`src/rtl/uart_mem_loader.sv`:
```
// UART-to-memory loader: takes a 16-bit little-endian word count followed by
// little-endian 32-bit words from a byte stream and writes them to consecutive
// word addresses starting at BASE_ADDR, one single-cycle write strobe per word.
module uart_mem_loader #(
    parameter logic [31:0] BASE_ADDR      = 32'h0000_0000,
    parameter int unsigned MAX_WORDS      = 16384,
    parameter int unsigned TIMEOUT_CYCLES = 1000000
) (
    input  logic        clock,
    input  logic        reset,
    input  logic        start,
    input  logic        rx_valid,
    input  logic [7:0]  rx_data,
    output logic        memWrite,
    output logic [31:0] address,
    output logic [31:0] writeData,
    output logic        busy,
    output logic        done,
    output logic        error,
    output logic [15:0] words_written
);

    localparam logic [2:0] S_IDLE   = 3'd0;
    localparam logic [2:0] S_LEN_LO = 3'd1;
    localparam logic [2:0] S_LEN_HI = 3'd2;
    localparam logic [2:0] S_DATA   = 3'd3;
    localparam logic [2:0] S_WRITE  = 3'd4;
    localparam logic [2:0] S_DONE   = 3'd5;
    localparam logic [2:0] S_ERROR  = 3'd6;

    logic [2:0]  state_q, state_d;
    logic [15:0] len_q, len_d;
    logic [1:0]  byte_idx_q, byte_idx_d;
    logic [23:0] word_q, word_d;      // lower three bytes of the word being assembled
    logic [31:0] wdata_q, wdata_d;
    logic [31:0] addr_q, addr_d;
    logic [15:0] count_q, count_d;
    logic [31:0] timer_q, timer_d;

    logic [15:0] new_len;
    logic        timed_out;
    logic [15:0] count_inc;

    assign new_len   = {rx_data, len_q[7:0]};
    // True on the cycle that would complete TIMEOUT_CYCLES idle cycles.
    assign timed_out = (timer_q + 32'd1) >= TIMEOUT_CYCLES;
    assign count_inc = count_q + 16'd1;

    // Next-state logic for the loader FSM and its datapath registers.
    always_comb begin
        state_d    = state_q;
        len_d      = len_q;
        byte_idx_d = byte_idx_q;
        word_d     = word_q;
        wdata_d    = wdata_q;
        addr_d     = addr_q;
        count_d    = count_q;
        timer_d    = timer_q;

        case (state_q)
            S_IDLE, S_DONE, S_ERROR: begin
                // Bytes arriving here are dropped, including one coincident with start.
                if (start) begin
                    state_d    = S_LEN_LO;
                    addr_d     = BASE_ADDR;
                    count_d    = 16'd0;
                    timer_d    = 32'd0;
                    byte_idx_d = 2'd0;
                end
            end
            S_LEN_LO: begin
                if (rx_valid) begin
                    len_d[7:0] = rx_data;
                    timer_d    = 32'd0;
                    state_d    = S_LEN_HI;
                end else if (timed_out) begin
                    state_d = S_ERROR;
                end else begin
                    timer_d = timer_q + 32'd1;
                end
            end
            S_LEN_HI: begin
                if (rx_valid) begin
                    len_d      = new_len;
                    timer_d    = 32'd0;
                    byte_idx_d = 2'd0;
                    if (new_len == 16'd0) begin
                        state_d = S_DONE;
                    end else if ({16'd0, new_len} > MAX_WORDS) begin
                        state_d = S_ERROR;
                    end else begin
                        state_d = S_DATA;
                    end
                end else if (timed_out) begin
                    state_d = S_ERROR;
                end else begin
                    timer_d = timer_q + 32'd1;
                end
            end
            S_DATA: begin
                if (rx_valid) begin
                    timer_d    = 32'd0;
                    byte_idx_d = byte_idx_q + 2'd1;
                    case (byte_idx_q)
                        2'd0: word_d[7:0]   = rx_data;
                        2'd1: word_d[15:8]  = rx_data;
                        2'd2: word_d[23:16] = rx_data;
                        default: begin
                            wdata_d = {rx_data, word_q};
                            state_d = S_WRITE;
                        end
                    endcase
                end else if (timed_out) begin
                    state_d = S_ERROR;
                end else begin
                    timer_d = timer_q + 32'd1;
                end
            end
            S_WRITE: begin
                count_d = count_inc;
                timer_d = 32'd0;
                if (count_inc == len_q) begin
                    state_d = S_DONE;
                end else begin
                    // A byte arriving during the write is the next word's byte 0.
                    addr_d  = addr_q + 32'd4;
                    state_d = S_DATA;
                    if (rx_valid) begin
                        word_d[7:0] = rx_data;
                        byte_idx_d  = 2'd1;
                    end else begin
                        byte_idx_d  = 2'd0;
                    end
                end
            end
            default: state_d = S_IDLE;
        endcase
    end

    // State registers with synchronous active-high reset.
    always_ff @(posedge clock) begin
        if (reset) begin
            state_q    <= S_IDLE;
            len_q      <= 16'd0;
            byte_idx_q <= 2'd0;
            word_q     <= 24'd0;
            wdata_q    <= 32'd0;
            addr_q     <= BASE_ADDR;
            count_q    <= 16'd0;
            timer_q    <= 32'd0;
        end else begin
            state_q    <= state_d;
            len_q      <= len_d;
            byte_idx_q <= byte_idx_d;
            word_q     <= word_d;
            wdata_q    <= wdata_d;
            addr_q     <= addr_d;
            count_q    <= count_d;
            timer_q    <= timer_d;
        end
    end

    // Status and bus outputs decoded from state.
    always_comb begin
        memWrite      = (state_q == S_WRITE);
        busy          = (state_q == S_LEN_LO) || (state_q == S_LEN_HI) ||
                        (state_q == S_DATA)   || (state_q == S_WRITE);
        done          = (state_q == S_DONE);
        error         = (state_q == S_ERROR);
        address       = addr_q;
        writeData     = wdata_q;
        words_written = count_q;
    end

endmodule

```
`config.mk`:
```
export PLATFORM = ihp-sg13g2
export DESIGN_NAME = uart_mem_loader
export DESIGN_NICKNAME = d
export VERILOG_FILES = /design/src/rtl/uart_mem_loader.sv
export SDC_FILE = /design/constraint.sdc
export NUM_CORES = 1
export LEC_CHECK = 0
export BUFFER_PORTS_ARGS = -buffer_cell sg13g2_buf_2
export CORE_MARGIN = 20
export CORE_UTILIZATION = 50
export DETAILED_ROUTE_END_ITERATION = 10
export PLACE_DENSITY = 0.74
export SLEW_MARGIN = 20
export SYNTH_ARGS = -nofsm -noshare
export SYNTH_HDL_FRONTEND = slang
export SYNTH_SLANG_ARGS = --single-unit
```
`constraint.sdc`:
```
create_clock -name clock -period 2.59 [get_ports clock]
set_clock_uncertainty 0.15 [all_clocks]
set_input_delay 0.1295 -clock clock [delete_from_list [all_inputs] [get_ports clock]]
set_output_delay 0.1295 -clock clock [all_outputs]
set_load 0.01 [all_outputs]
```
Word level (Yosys, flattened, before mapping)
Cells that the tools add are included.
{ "word_totals": {"register_bits": 157, "output_inout_bits": 84, "elab_cells": 90} }
{ "classes": {"add_sub_neg": 4, "n_lt_le_gt_ge": 2, "n_eq_ne": 17, "mux": 30, "bitwise": 2, "n_reduce_logical": 24} }
{ "op_table": {"columns": ["op", "n"], "rows": [
  ["$mux 32", 4],
  ["$pmux 32 s3", 1],
  ["$pmux 32 s2", 1],
  ["$add 32x1->32 const B", 1],
  ["$add 32x3->32 const B", 1],
  ["$ge 32x20->1 const B", 1],
  ["$mux 8", 4],
  ["$pmux 16 s2", 1],
  ["$pmux 8 s2", 2],
  ["$mux 3", 9],
  ["$reduce_and 3->1", 6],
  ["$add 16x1->16 const B", 1],
  ["$eq 16x16->1", 1],
  ["$gt 16x15->1 const B", 1],
  ["$logic_not 16->1", 1],
  ["$mux 16", 1],
  ["$pmux 3 s5", 1],
  ["$ne 2x2->1 const B", 5],
  ["$reduce_and 5->1", 2],
  ["$eq 3x3->1 const B", 3],
  ["$reduce_or 3->1", 3],
  ["$mux 2", 4],
  ["$pmux 2 s4", 1],
  ["$eq 3x2->1 const B", 2],
  ["other kinds (15)", 22]
]} }

Longest topological paths before layout
Gate-level depths: netlist of the first run.
{ "depth": {"ltp_word": 5, "mapped_depth": 12, "depth_no_buf": 7} }

Worst setup path after synthesis of the first run
No wires, ideal clock.
{ "synth_timing": {"kind": "register -> register", "from": "register count_q[2] (netlist: words_written[2])", "to": "register word_q[0]", "t_arrival_ns": 1.726, "required_time_ns": 2.318, "slack_ns": 0.592, "stages_incl_launch_ff": 12, "path_cell_list": "dfrbpq_1 > buf_16 > and3_1 > and4_1 > buf_1 > mux2_1 > a221oi_1 > and3_1 > buf_8 > a21o_2 > buf_8 > mux2_1"} }
{ "synth_via": {"elab_chain_cells": 4} }
{ "synth_lines": {"columns": ["element", "line_no", "source"], "rows": [
  ["from (decl)", "37", "logic [15:0] count_q, count_d;"],
  ["from (signal assigned)", "158", "count_q <= count_d;"],
  ["$add 16x1->16", "47", "assign count_inc = count_q + 16'd1;"],
  ["$eq 16x16->1", "122", "if (count_inc == len_q) begin"],
  ["$ne 2x2->1 (no line)", null, null],
  ["$reduce_and 5->1 (no line)", null, null],
  ["to (signal assigned)", "155", "word_q <= word_d;"],
  ["to (decl)", "34", "logic [23:0] word_q, word_d;"]
]} }
No other way between the ends.
A chain may end at the register's enable or synchronous reset.

Worst setup path in the final report of the first run
{ "layout_timing": {"from": "register count_q[7] (netlist: words_written[7])", "to": "register addr_q[28] (netlist: address[28])"} }
{ "layout_via": {"elab_chain_cells": 4} }
{ "layout_lines": {"columns": ["element", "line_no", "source"], "rows": [
  ["$add 16x1->16", "47", null],
  ["$eq 16x16->1", "122", null],
  ["$ne 2x2->1 (no line)", null, null],
  ["$reduce_and 3->1 (no line)", null, null],
  ["to (signal assigned)", "157", "addr_q <= addr_d;"],
  ["to (decl)", "36", "logic [31:0] addr_q, addr_d;"]
]} }
No other way between the ends.

==> results of run 1 <==
-- per-layer routing --
| metal | GRT usage, % | vias to the layer above | wire (microns) |
|---|---|---|---|
| Metal1 | - | 4182 | - |
| Metal2 | 22.7 | 3676 | 17400 |
| Metal3 | 13.8 | 209 | 14200 |
| Metal4 | 0.0722 | 0 | 1120 |
| Metal5 | 0 | - | 0 |
-- state kept, by name (all words and copies together) (netlist names) --
name,flops
address,30
byte_idx_q,2
len_q,16
state_q,3
timer_q,32
word_q,24
words_written,16
writeData,32
-- path summary, 6_finish.rpt --
check	from	end	slack [ns]	cells past startpoint
worst max register to register	words_written[7]	address[28]	0.28	9
worst min register to register	timer_q[26]	timer_q[26]	0.13	1
worst min-delay path	timer_q[26]	timer_q[26]	0.13	1
worst max-delay path	words_written[7]	address[28]	0.28	9
-- where the power goes --
group	total [W]	internal, W	switching [W]
clock network	0.00267	0.00184	0.000830
registers	0.00331	0.00329	0.0000254
logic	0.000462	0.000148	0.000313
-- kinds of logic (layout without fill, tap and decap cells) --
family	count (synthesis)	in the layout	synth area share, %
simple gates	500	500	27.2
xor+xnor	24	24	2.11
flops	155	155	46.0
mux	45	45	4.95
other cells	2	157	0.0880
buf+inv	128	266	7.63
compound gates	207	207	12.0
-- timing repair --
action / CTS / global route
setup buffers: 0 / 0
hold endpoints to repair: 55 / 0
hold buffers: 11 / 0
setup endpoints to repair: 0 / 0
-- cell type report --
| type | instances | area [sq um] | area share, % |
|---|---|---|---|
| flip-flops and latches | 155 | 7590 | 38.6 |
| multi-input cells | 776 | 7630 | 38.8 |
| clock buffers | 49 | 1500 | 7.65 |
| clock inverters | 5 | 27.2 | 0.138 |
| inverters | 24 | 131 | 0.664 |
| tie cells | 157 | 1140 | 5.79 |
| repair buffers | 188 | 1630 | 8.30 |
-- layout by cell type, fill, tap and decap left out, types with 7 or more instances in the layout --
| master | count |
|---|---|
| dfrbpq_1 | 155 |
| tiehi | 155 |
| nand2_1 | 146 |
| a21oi_1 | 112 |
| buf_2 | 93 |
| buf_1 | 84 |
| nor2_1 | 81 |
| o21ai_1 | 60 |
| and2_1 | 50 |
| mux2_1 | 45 |
| nand4_1 | 33 |
| buf_8 | 33 |
| nand3_1 | 31 |
| nor2b_1 | 30 |
| inv_1 | 29 |
| nand2b_1 | 24 |
| a22oi_1 | 23 |
| nor3_1 | 20 |
| and3_1 | 20 |
| nor4_1 | 17 |
| xnor2_1 | 16 |
| buf_16 | 16 |
| nand3b_1 | 12 |
| and4_1 | 11 |
| dlygate4sd3_1 | 11 |
| or3_1 | 10 |
| xor2_1 | 8 |
| or4_1 | 7 |
-- synthesized netlist by cell type, types with 7 or more instances --
cell type / count
xnor2_1: 16
nand4_1: 33
nand3b_1: 12
or3_1: 10
buf_8: 8
and2_1: 50
a21oi_1: 112
mux2_1: 45
nor2_1: 81
nand2b_1: 24
inv_1: 24
o21ai_1: 60
nor2b_1: 30
and4_1: 11
buf_2: 17
nand3_1: 31
dfrbpq_1: 155
and3_1: 20
or4_1: 7
buf_1: 71
nor3_1: 20
a22oi_1: 23
nand2_1: 146
nor4_1: 17
xor2_1: 8
-- metrics by stage --
stage	setup WS [ns]	area (sq um)	std cells	hold slack, ns	power [W]
after CTS	0.253	19700	1354	0.137	0.00646
after global routing	0.0839	19700	1354	0.144	0.00665
after global placement	0.438	18000	1289	0.126	0.00378
after detailed placement	0.339	18000	1289	0.127	0.00378
final	0.278	19700	1354	0.135	0.00644
after floorplan	0.592	17600	1216	0.0853	0.00368
==> flow_summary.ini, run 1 <==
[status]
status = finished with violations
failed_checks = fanout limit

[global_route]
grtUsageTotal_pct = 8.91
grt_pass1_wl_microns = 51600
antenna_found_initial = 0
overflow = 0
grt_start_max_net_pins = 17
grt_pass1_vias = 7940

[yosys]
avgSynthCellArea_sq_um = 15.6
syn_area_sq_um = 16500
seq_area_frac_synth_pct = 46.0
synth-seq-cells = 155
netlist_instances = 1061
synth_cell_type_count = 36
synthTopCellsByArea = dfrbpq_1, nand2_1, a21oi_1
synth_top_cell_by_area = dfrbpq_1
yosys_most_used_dff = dfrbpq_1
netlist.area_leader.share_pct = 46.0
ys_warn_count = 1

[clock_tree]
cts_buffers = 49
cts.clk_slew.worst_paths_ns = 0.03
cts_tree = built
cts_resized = 0
cts_max_path_buffers = 3
clkSinkCount = 155
htreeDepth = 5
cts-root-buf = buf_8
insertion_delay_ns = 0.37

[layout]
post-route-util_pct = 61.0
nNetsFinal = 1363
drive_above_1_share_pct = 10.9
diodes = 0
fill_cells = 1690
synthToLayoutAreaGrowth_pct = 19.2

[drt]
wl_per_cell_microns = 24.2
vias_per_cell = 5.96
drt_iter0_drc = 408
drc = 0
vias = 8067
firstDrtPassIters = 5
ant_nets = 0
wirelength_microns = 32700

[power]
ir_drop_v = 0.00763
power_density_nw_per_um2 = 328
leakagePower_nw = 890

[die]
rows = 47
fp.dieH_microns = 222
taps = 0
start_util_pct = 51.2
io_pins = 96
core_sq_um = 32200
die-area_sq_um = 49100
fp.dieW_microns = 222

[timing]
period_share_pct = 89.3
fin_tns_setup_ns = 0
finalHoldViolations = 0
finalCriticalPeriod_ns = 2.31
drv_fanout = 1
rsz0062_at_grt = false
max_freq_mhz = 433
relSlewSlack_pct = 71.6
slew_viol_final = 0
finalSetupViolCount = 0
tightest_slew_ns = 0.713

[worst_setup_path]
cp_max_fo = 8
cp_slowest_stage_delay_ns = 0.37
critPathSlowestCell = nand4_1
critPathLaunchType = flop
path_buf_inv = 2
critPathRequiredTime_ns = 2.70
critPathMostFrequentCell = buf_1
worstSetupPathType = flop to flop
cpLargestDelayFamily = simple AND/OR/NAND/NOR gates
crit_chain = nand4_1 -> nor3_2 -> buf_1 -> nand3b_1 -> a22oi_1 -> and3_1 -> buf_1 -> o21ai_1 -> mux2_1
cp-end-kind = flop
arrival_ns = 2.42

[place]
post-dp-hpwl_microns = 24500
gp_congestion = 0.500
io_buffers = 93

[job]
max_cap_violations = 0

[hold_path]
hold_path.class = flop to flop
Note: power is estimated with default switching activity, not from simulation.
==> run 2: changes to the inputs <==
Settings changed: PLACE_DENSITY 0.74 to unset, PLACE_DENSITY_LB_ADDON set to 0.15.
==> run 2 against run 1 <==
The run still ends with fanout limit unresolved. Hold slack hardly changed. Combinational power shrank 2%. Core utilization barely moved.
==> flow_summary.ini, run 2 (synthesis results as in run 1) <==
[clock_tree]
clkSinkCount = 155
htreeDepth = 5
cts-root-buf = buf_8
insertion_delay_ns = 0.37
cts_buffers = 49
cts_max_path_buffers = 3
cts_tree = built
cts.clk_slew.worst_paths_ns = 0.02

[power]
ir_drop_v = 0.00567
internal_power_w = 0.00527
leakagePower_nw = 876
p_comb_share_pct = 7.1
pwr-share-clk_pct = 41.4
switching_power_w = 0.00116
swShare_pct = 18.0
finalPower_w = 0.00643
pwr-share-seq_pct = 51.5
power_density_nw_per_um2 = 327

[hold_path]
hold-path-cell-count = 1
hold_path.class = flop to flop

[global_route]
grt_pass1_wl_microns = 50400
grt_start_max_net_pins = 17
antenna_found_initial = 0
overflow = 0
grt_pass1_vias = 8033
grtUsageTotal_pct = 8.66

[worst_setup_path]
worstSetupPathType = flop to output pin
critPathMostFrequentCell = buf_1
reg2reg_depth = 8
critPathRequiredTime_ns = 2.31
critPathLaunchType = flop
crit_chain = buf_1 -> nor2_1 -> nand2_1 -> inv_1 -> buf_1 -> buf_1 -> buf_1 -> buf_2
cp_max_fo = 8
cp-end-kind = output pin
cp_slowest_stage_delay_ns = 0.24
critPathSlowestCell = nand2_1
arrival_ns = 2.06

[die]
io_pins = 96
fp.dieH_microns = 222
rows = 47
taps = 0
start_util_pct = 51.2
die-area_sq_um = 49100
core_sq_um = 32200
fp.dieW_microns = 222

[layout]
final_cell_count_no_fill = 1355
diodes = 0
synthToLayoutAreaGrowth_pct = 19.2
final_cell_mix = dfrbpq_1, tiehi, nand2_1
finish.instance_area_sq_um = 19700
nNetsFinal = 1364
drive_above_1_share_pct = 11.0

[place]
gp_congestion = 0.502
post_dp_cell_area_sq_um = 18000
post-dp-hpwl_microns = 23900
io_buffers = 93
place_inst = 1290
pre_cts_slack_ns = 0.370

[timing]
max_freq_mhz = 427
fin_tns_setup_ns = 0
drv_fanout = 1
finalHoldViolations = 0
finalSetupViolCount = 0
finalCriticalPeriod_ns = 2.34
rsz0062_at_grt = false
period_share_pct = 90.4
slew_viol_final = 0
relSlewSlack_pct = 71.4
setup_ws_ns = 0.247
tightest_slew_ns = 0.717

[drt]
wl_per_cell_microns = 23.4
vias = 7938
vias_per_cell = 5.86
ant_nets = 0
top_layer_used = Metal4
drc = 0
drt_iter0_drc = 439
metal2_length_microns = 16500
metal4_length_microns = 852
wl_metal3_microns = 14300
wirelength_microns = 31700
firstDrtPassIters = 4

[status]
failed_checks = fanout limit
status = finished with violations

[job]
max_cap_violations = 0
run 2: area by class of cell:
| class | instances | area [sq um] |
|---|---|---|
| Clock buffer | 49 | 1500 |
| Fill cell | 1745 | 12600 |
| Clock inverter | 5 | 27.2 |
| Timing Repair Buffer | 189 | 1640 |
| Inverter | 24 | 131 |
| Tie cell | 157 | 1140 |
| Multi-Input combinational cell | 776 | 7630 |
| Sequential cell | 155 | 7590 |
run 2: routing by layer:
metal   track usage [%]  up-vias
Metal5                0        -
Metal4            0.117        0
Metal3             14.0      153
Metal2             21.3     3602
Metal1                -     4183
run 2: worst paths after layout:
kind                         start     endpoint  slack, ns
hold / removal         timer_q[21]  timer_q[21]       0.14
setup reg to reg  words_written[7]  address[25]       0.33
setup / recovery        state_q[1]     memWrite       0.25
hold reg to reg        timer_q[21]  timer_q[21]       0.14
run 2: per-stage QoR:
stage               hold slack [ns]  util (%)
floorplan                    0.0853         -
detailed placement            0.129      55.7
CTS                           0.136      61.0
global placement              0.124      55.7
finish                        0.135      61.0
global route                  0.148      61.0
run 2: worst max-delay path, delay by kind of cell (launching register included):
family	cells	cell delay (ns)
flip-flops	1	0.23
buffers and inverters	6	1.04
AND/OR/NAND/NOR	2	0.43
run 2: power groups by stage:
stage | clock, W | sequential (W) | combinational [W]
after floorplan | 0 | 0.00333 | 0.000356
after global placement | 0 | 0.00334 | 0.000433
after detailed placement | 0 | 0.00334 | 0.000438
after CTS | 0.00269 | 0.00331 | 0.000451
after global routing | 0.00281 | 0.00332 | 0.000512
final | 0.00266 | 0.00331 | 0.000455
run 2: repair_timing:
| item | 4_1_cts | 5_1_grt |
|---|---|---|
| endpoints found under the setup margin | 0 | 0 |
| hold buffers | 11 | 0 |
| setup buffers | 0 | 0 |
| gates resized for setup | 0 | 0 |
| hold endpoints to repair | 59 | 0 |
==> run 3: changes to the inputs <==
Settings changed: CELL_PAD_IN_SITES_DETAIL_PLACEMENT set to 1, CELL_PAD_IN_SITES_GLOBAL_PLACEMENT set to 1, CORE_UTILIZATION 50 to 48.
==> run 3 against run 2 <==
The run still ends with fanout limit unresolved. Worst setup slack worse by 0.030 ns. Wire length is 12% higher. Via count is 0.64% higher. Non-clock buffer count is 1 higher. Sequential power hardly changed. Combinational power is 4.4% higher. Total power is 0.53% higher. Critical path depth is 1 higher. Sequential share of layout area hardly changed.
==> flow_summary.ini, run 3 (synthesis results as in run 1) <==
[status]
status = finished with violations
failed_checks = fanout limit

[drt]
ant_nets = 0
vias = 7989
wirelength_microns = 35500
firstDrtPassIters = 5
wl_per_cell_microns = 26.2
vias_per_cell = 5.89
drc = 0
drt_iter0_drc = 377

[die]
fp.dieH_microns = 225
start_util_pct = 49.2
core_sq_um = 33500
rows = 48
io_pins = 96
fp.dieW_microns = 225
taps = 0
die-area_sq_um = 50800

[worst_setup_path]
critPathLaunchType = flop
regToRegSetupSlack_ns = 0.22
critPathSlowestCell = nand4_1
reg2reg_depth = 9
critPathMostFrequentCell = buf_1
cp_slowest_stage_delay_ns = 0.37
critPathRequiredTime_ns = 2.69
crit_chain = nand4_1 -> nor3_2 -> buf_1 -> nand3b_1 -> a22oi_1 -> and3_1 -> buf_1 -> o21ai_1 -> mux2_1
r2r_start = words_written[7]
cp-end-kind = flop
cp_max_fo = 8
arrival_ns = 2.47
r2r-end = address[28]
worstSetupPathType = flop to flop

[power]
swShare_pct = 18.4
p_comb_share_pct = 7.3
ir_drop_v = 0.00884
internal_power_w = 0.00528
switching_power_w = 0.00119
leakagePower_nw = 825
pwr-share-clk_pct = 41.4
pwr-share-seq_pct = 51.3
power_density_nw_per_um2 = 329

[timing]
tightest_slew_ns = 0.801
fin_tns_setup_ns = 0
finalCriticalPeriod_ns = 2.37
drv_fanout = 1
rsz0062_at_grt = false
slew_viol_final = 0
max_freq_mhz = 421
relSlewSlack_pct = 68.1
setup_ws_ns = 0.217
period_share_pct = 91.6
finalSetupViolCount = 0
finalHoldViolations = 0

[clock_tree]
cts_resized = 0
cts_buffers = 49
post-cts-setup-buffers = 0
cts-root-buf = buf_8
insertion_delay_ns = 0.37
cts_max_path_buffers = 3
htreeDepth = 5
clkSinkCount = 155
cts_tree = built
cts.clk_slew.worst_paths_ns = 0.03
ctsHoldBuffers = 11

[global_route]
overflow = 0
grtUsageTotal_pct = 9.28
grt_pass1_vias = 8374
grt_pass1_wl_microns = 56300
antenna_found_initial = 0
grt_start_max_net_pins = 17

[place]
pre_cts_slack_ns = 0.290
gp_congestion = 0.508
post-dp-hpwl_microns = 26500
io_buffers = 93

[layout]
drive_above_1_share_pct = 10.8
synthToLayoutAreaGrowth_pct = 19.2
diodes = 0
final_cell_mix = dfrbpq_1, tiehi, nand2_1
nNetsFinal = 1365

[hold_path]
hold-path-cell-count = 5
hold_path.class = primary input to flop
hold_end = state_q[1]
worstHoldStart = start

[job]
max_cap_violations = 0
run 3: metal layers:
layer | up-vias | part of all wire, % | routed length [microns] | global-route usage, %
Metal2 | 3624 | 54 | 19200 | 23.9
Metal4 | 2 | 2.7 | 952 | 0.0947
Metal1 | 4205 | - | - | -
Metal5 | - | 0.011 | 4 | 0
Metal3 | 158 | 43 | 15400 | 14.2
run 3: power groups by stage:
stage | Clock, W | Combinational [W] | Sequential (W)
2_1_floorplan | 0 | 0.000356 | 0.00333
3_3_place_gp | 0 | 0.000446 | 0.00334
3_5_place_dp | 0 | 0.000453 | 0.00334
4_1_cts | 0.00271 | 0.000469 | 0.00332
5_1_grt | 0.00283 | 0.000534 | 0.00332
6_report | 0.00268 | 0.000475 | 0.00332
run 3: critical path: cells and delay by family, from the launching register on:
family                 cells  cell delay [ns]
AOI/OAI and AO/OA          2             0.30
buffers and inverters      2             0.44
DFF                        1             0.24
muxes                      1             0.15
and+or+nand+nor            4             0.96
run 3: cell type report:
| cell class | instances | area, sq um |
|---|---|---|
| tie | 157 | 1140 |
| multi-input combinational | 776 | 7630 |
| clock inverter | 5 | 27.2 |
| clock buffer | 49 | 1500 |
| sequential | 155 | 7590 |
| timing repair buffer | 190 | 1650 |
| inverter | 24 | 131 |
| fill | 2280 | 13900 |
run 3: per-stage QoR:
step | cell area, sq um | instances | total power [W] | utilization, % | hold slack [ns]
3_3_place_gp | 18000 | 1291 | 0.00379 | 53.6 | 0.125
3_5_place_dp | 18000 | 1291 | 0.00380 | 53.6 | 0.129
2_1_floorplan | 17600 | 1216 | 0.00368 | - | 0.0853
5_1_grt | 19700 | 1356 | 0.00668 | 58.7 | 0.0921
6_report | 19700 | 1356 | 0.00647 | 58.7 | 0.0751
4_1_cts | 19700 | 1356 | 0.00649 | 58.7 | 0.0584
run 3: how the worst max path moves through the flow:
stage          cells past startpoint           to  slack [ns]        startpoint
2_1_floorplan                     11    word_q[0]        0.59  words_written[2]
3_3_place_gp                       8  address[29]        0.37  words_written[7]
3_5_place_dp                       9  address[29]        0.29  words_written[7]
4_1_cts                            9  address[28]        0.23  words_written[7]
5_1_grt                            9  address[28]        0.03  words_written[7]
6_report                           9  address[28]        0.22  words_written[7]
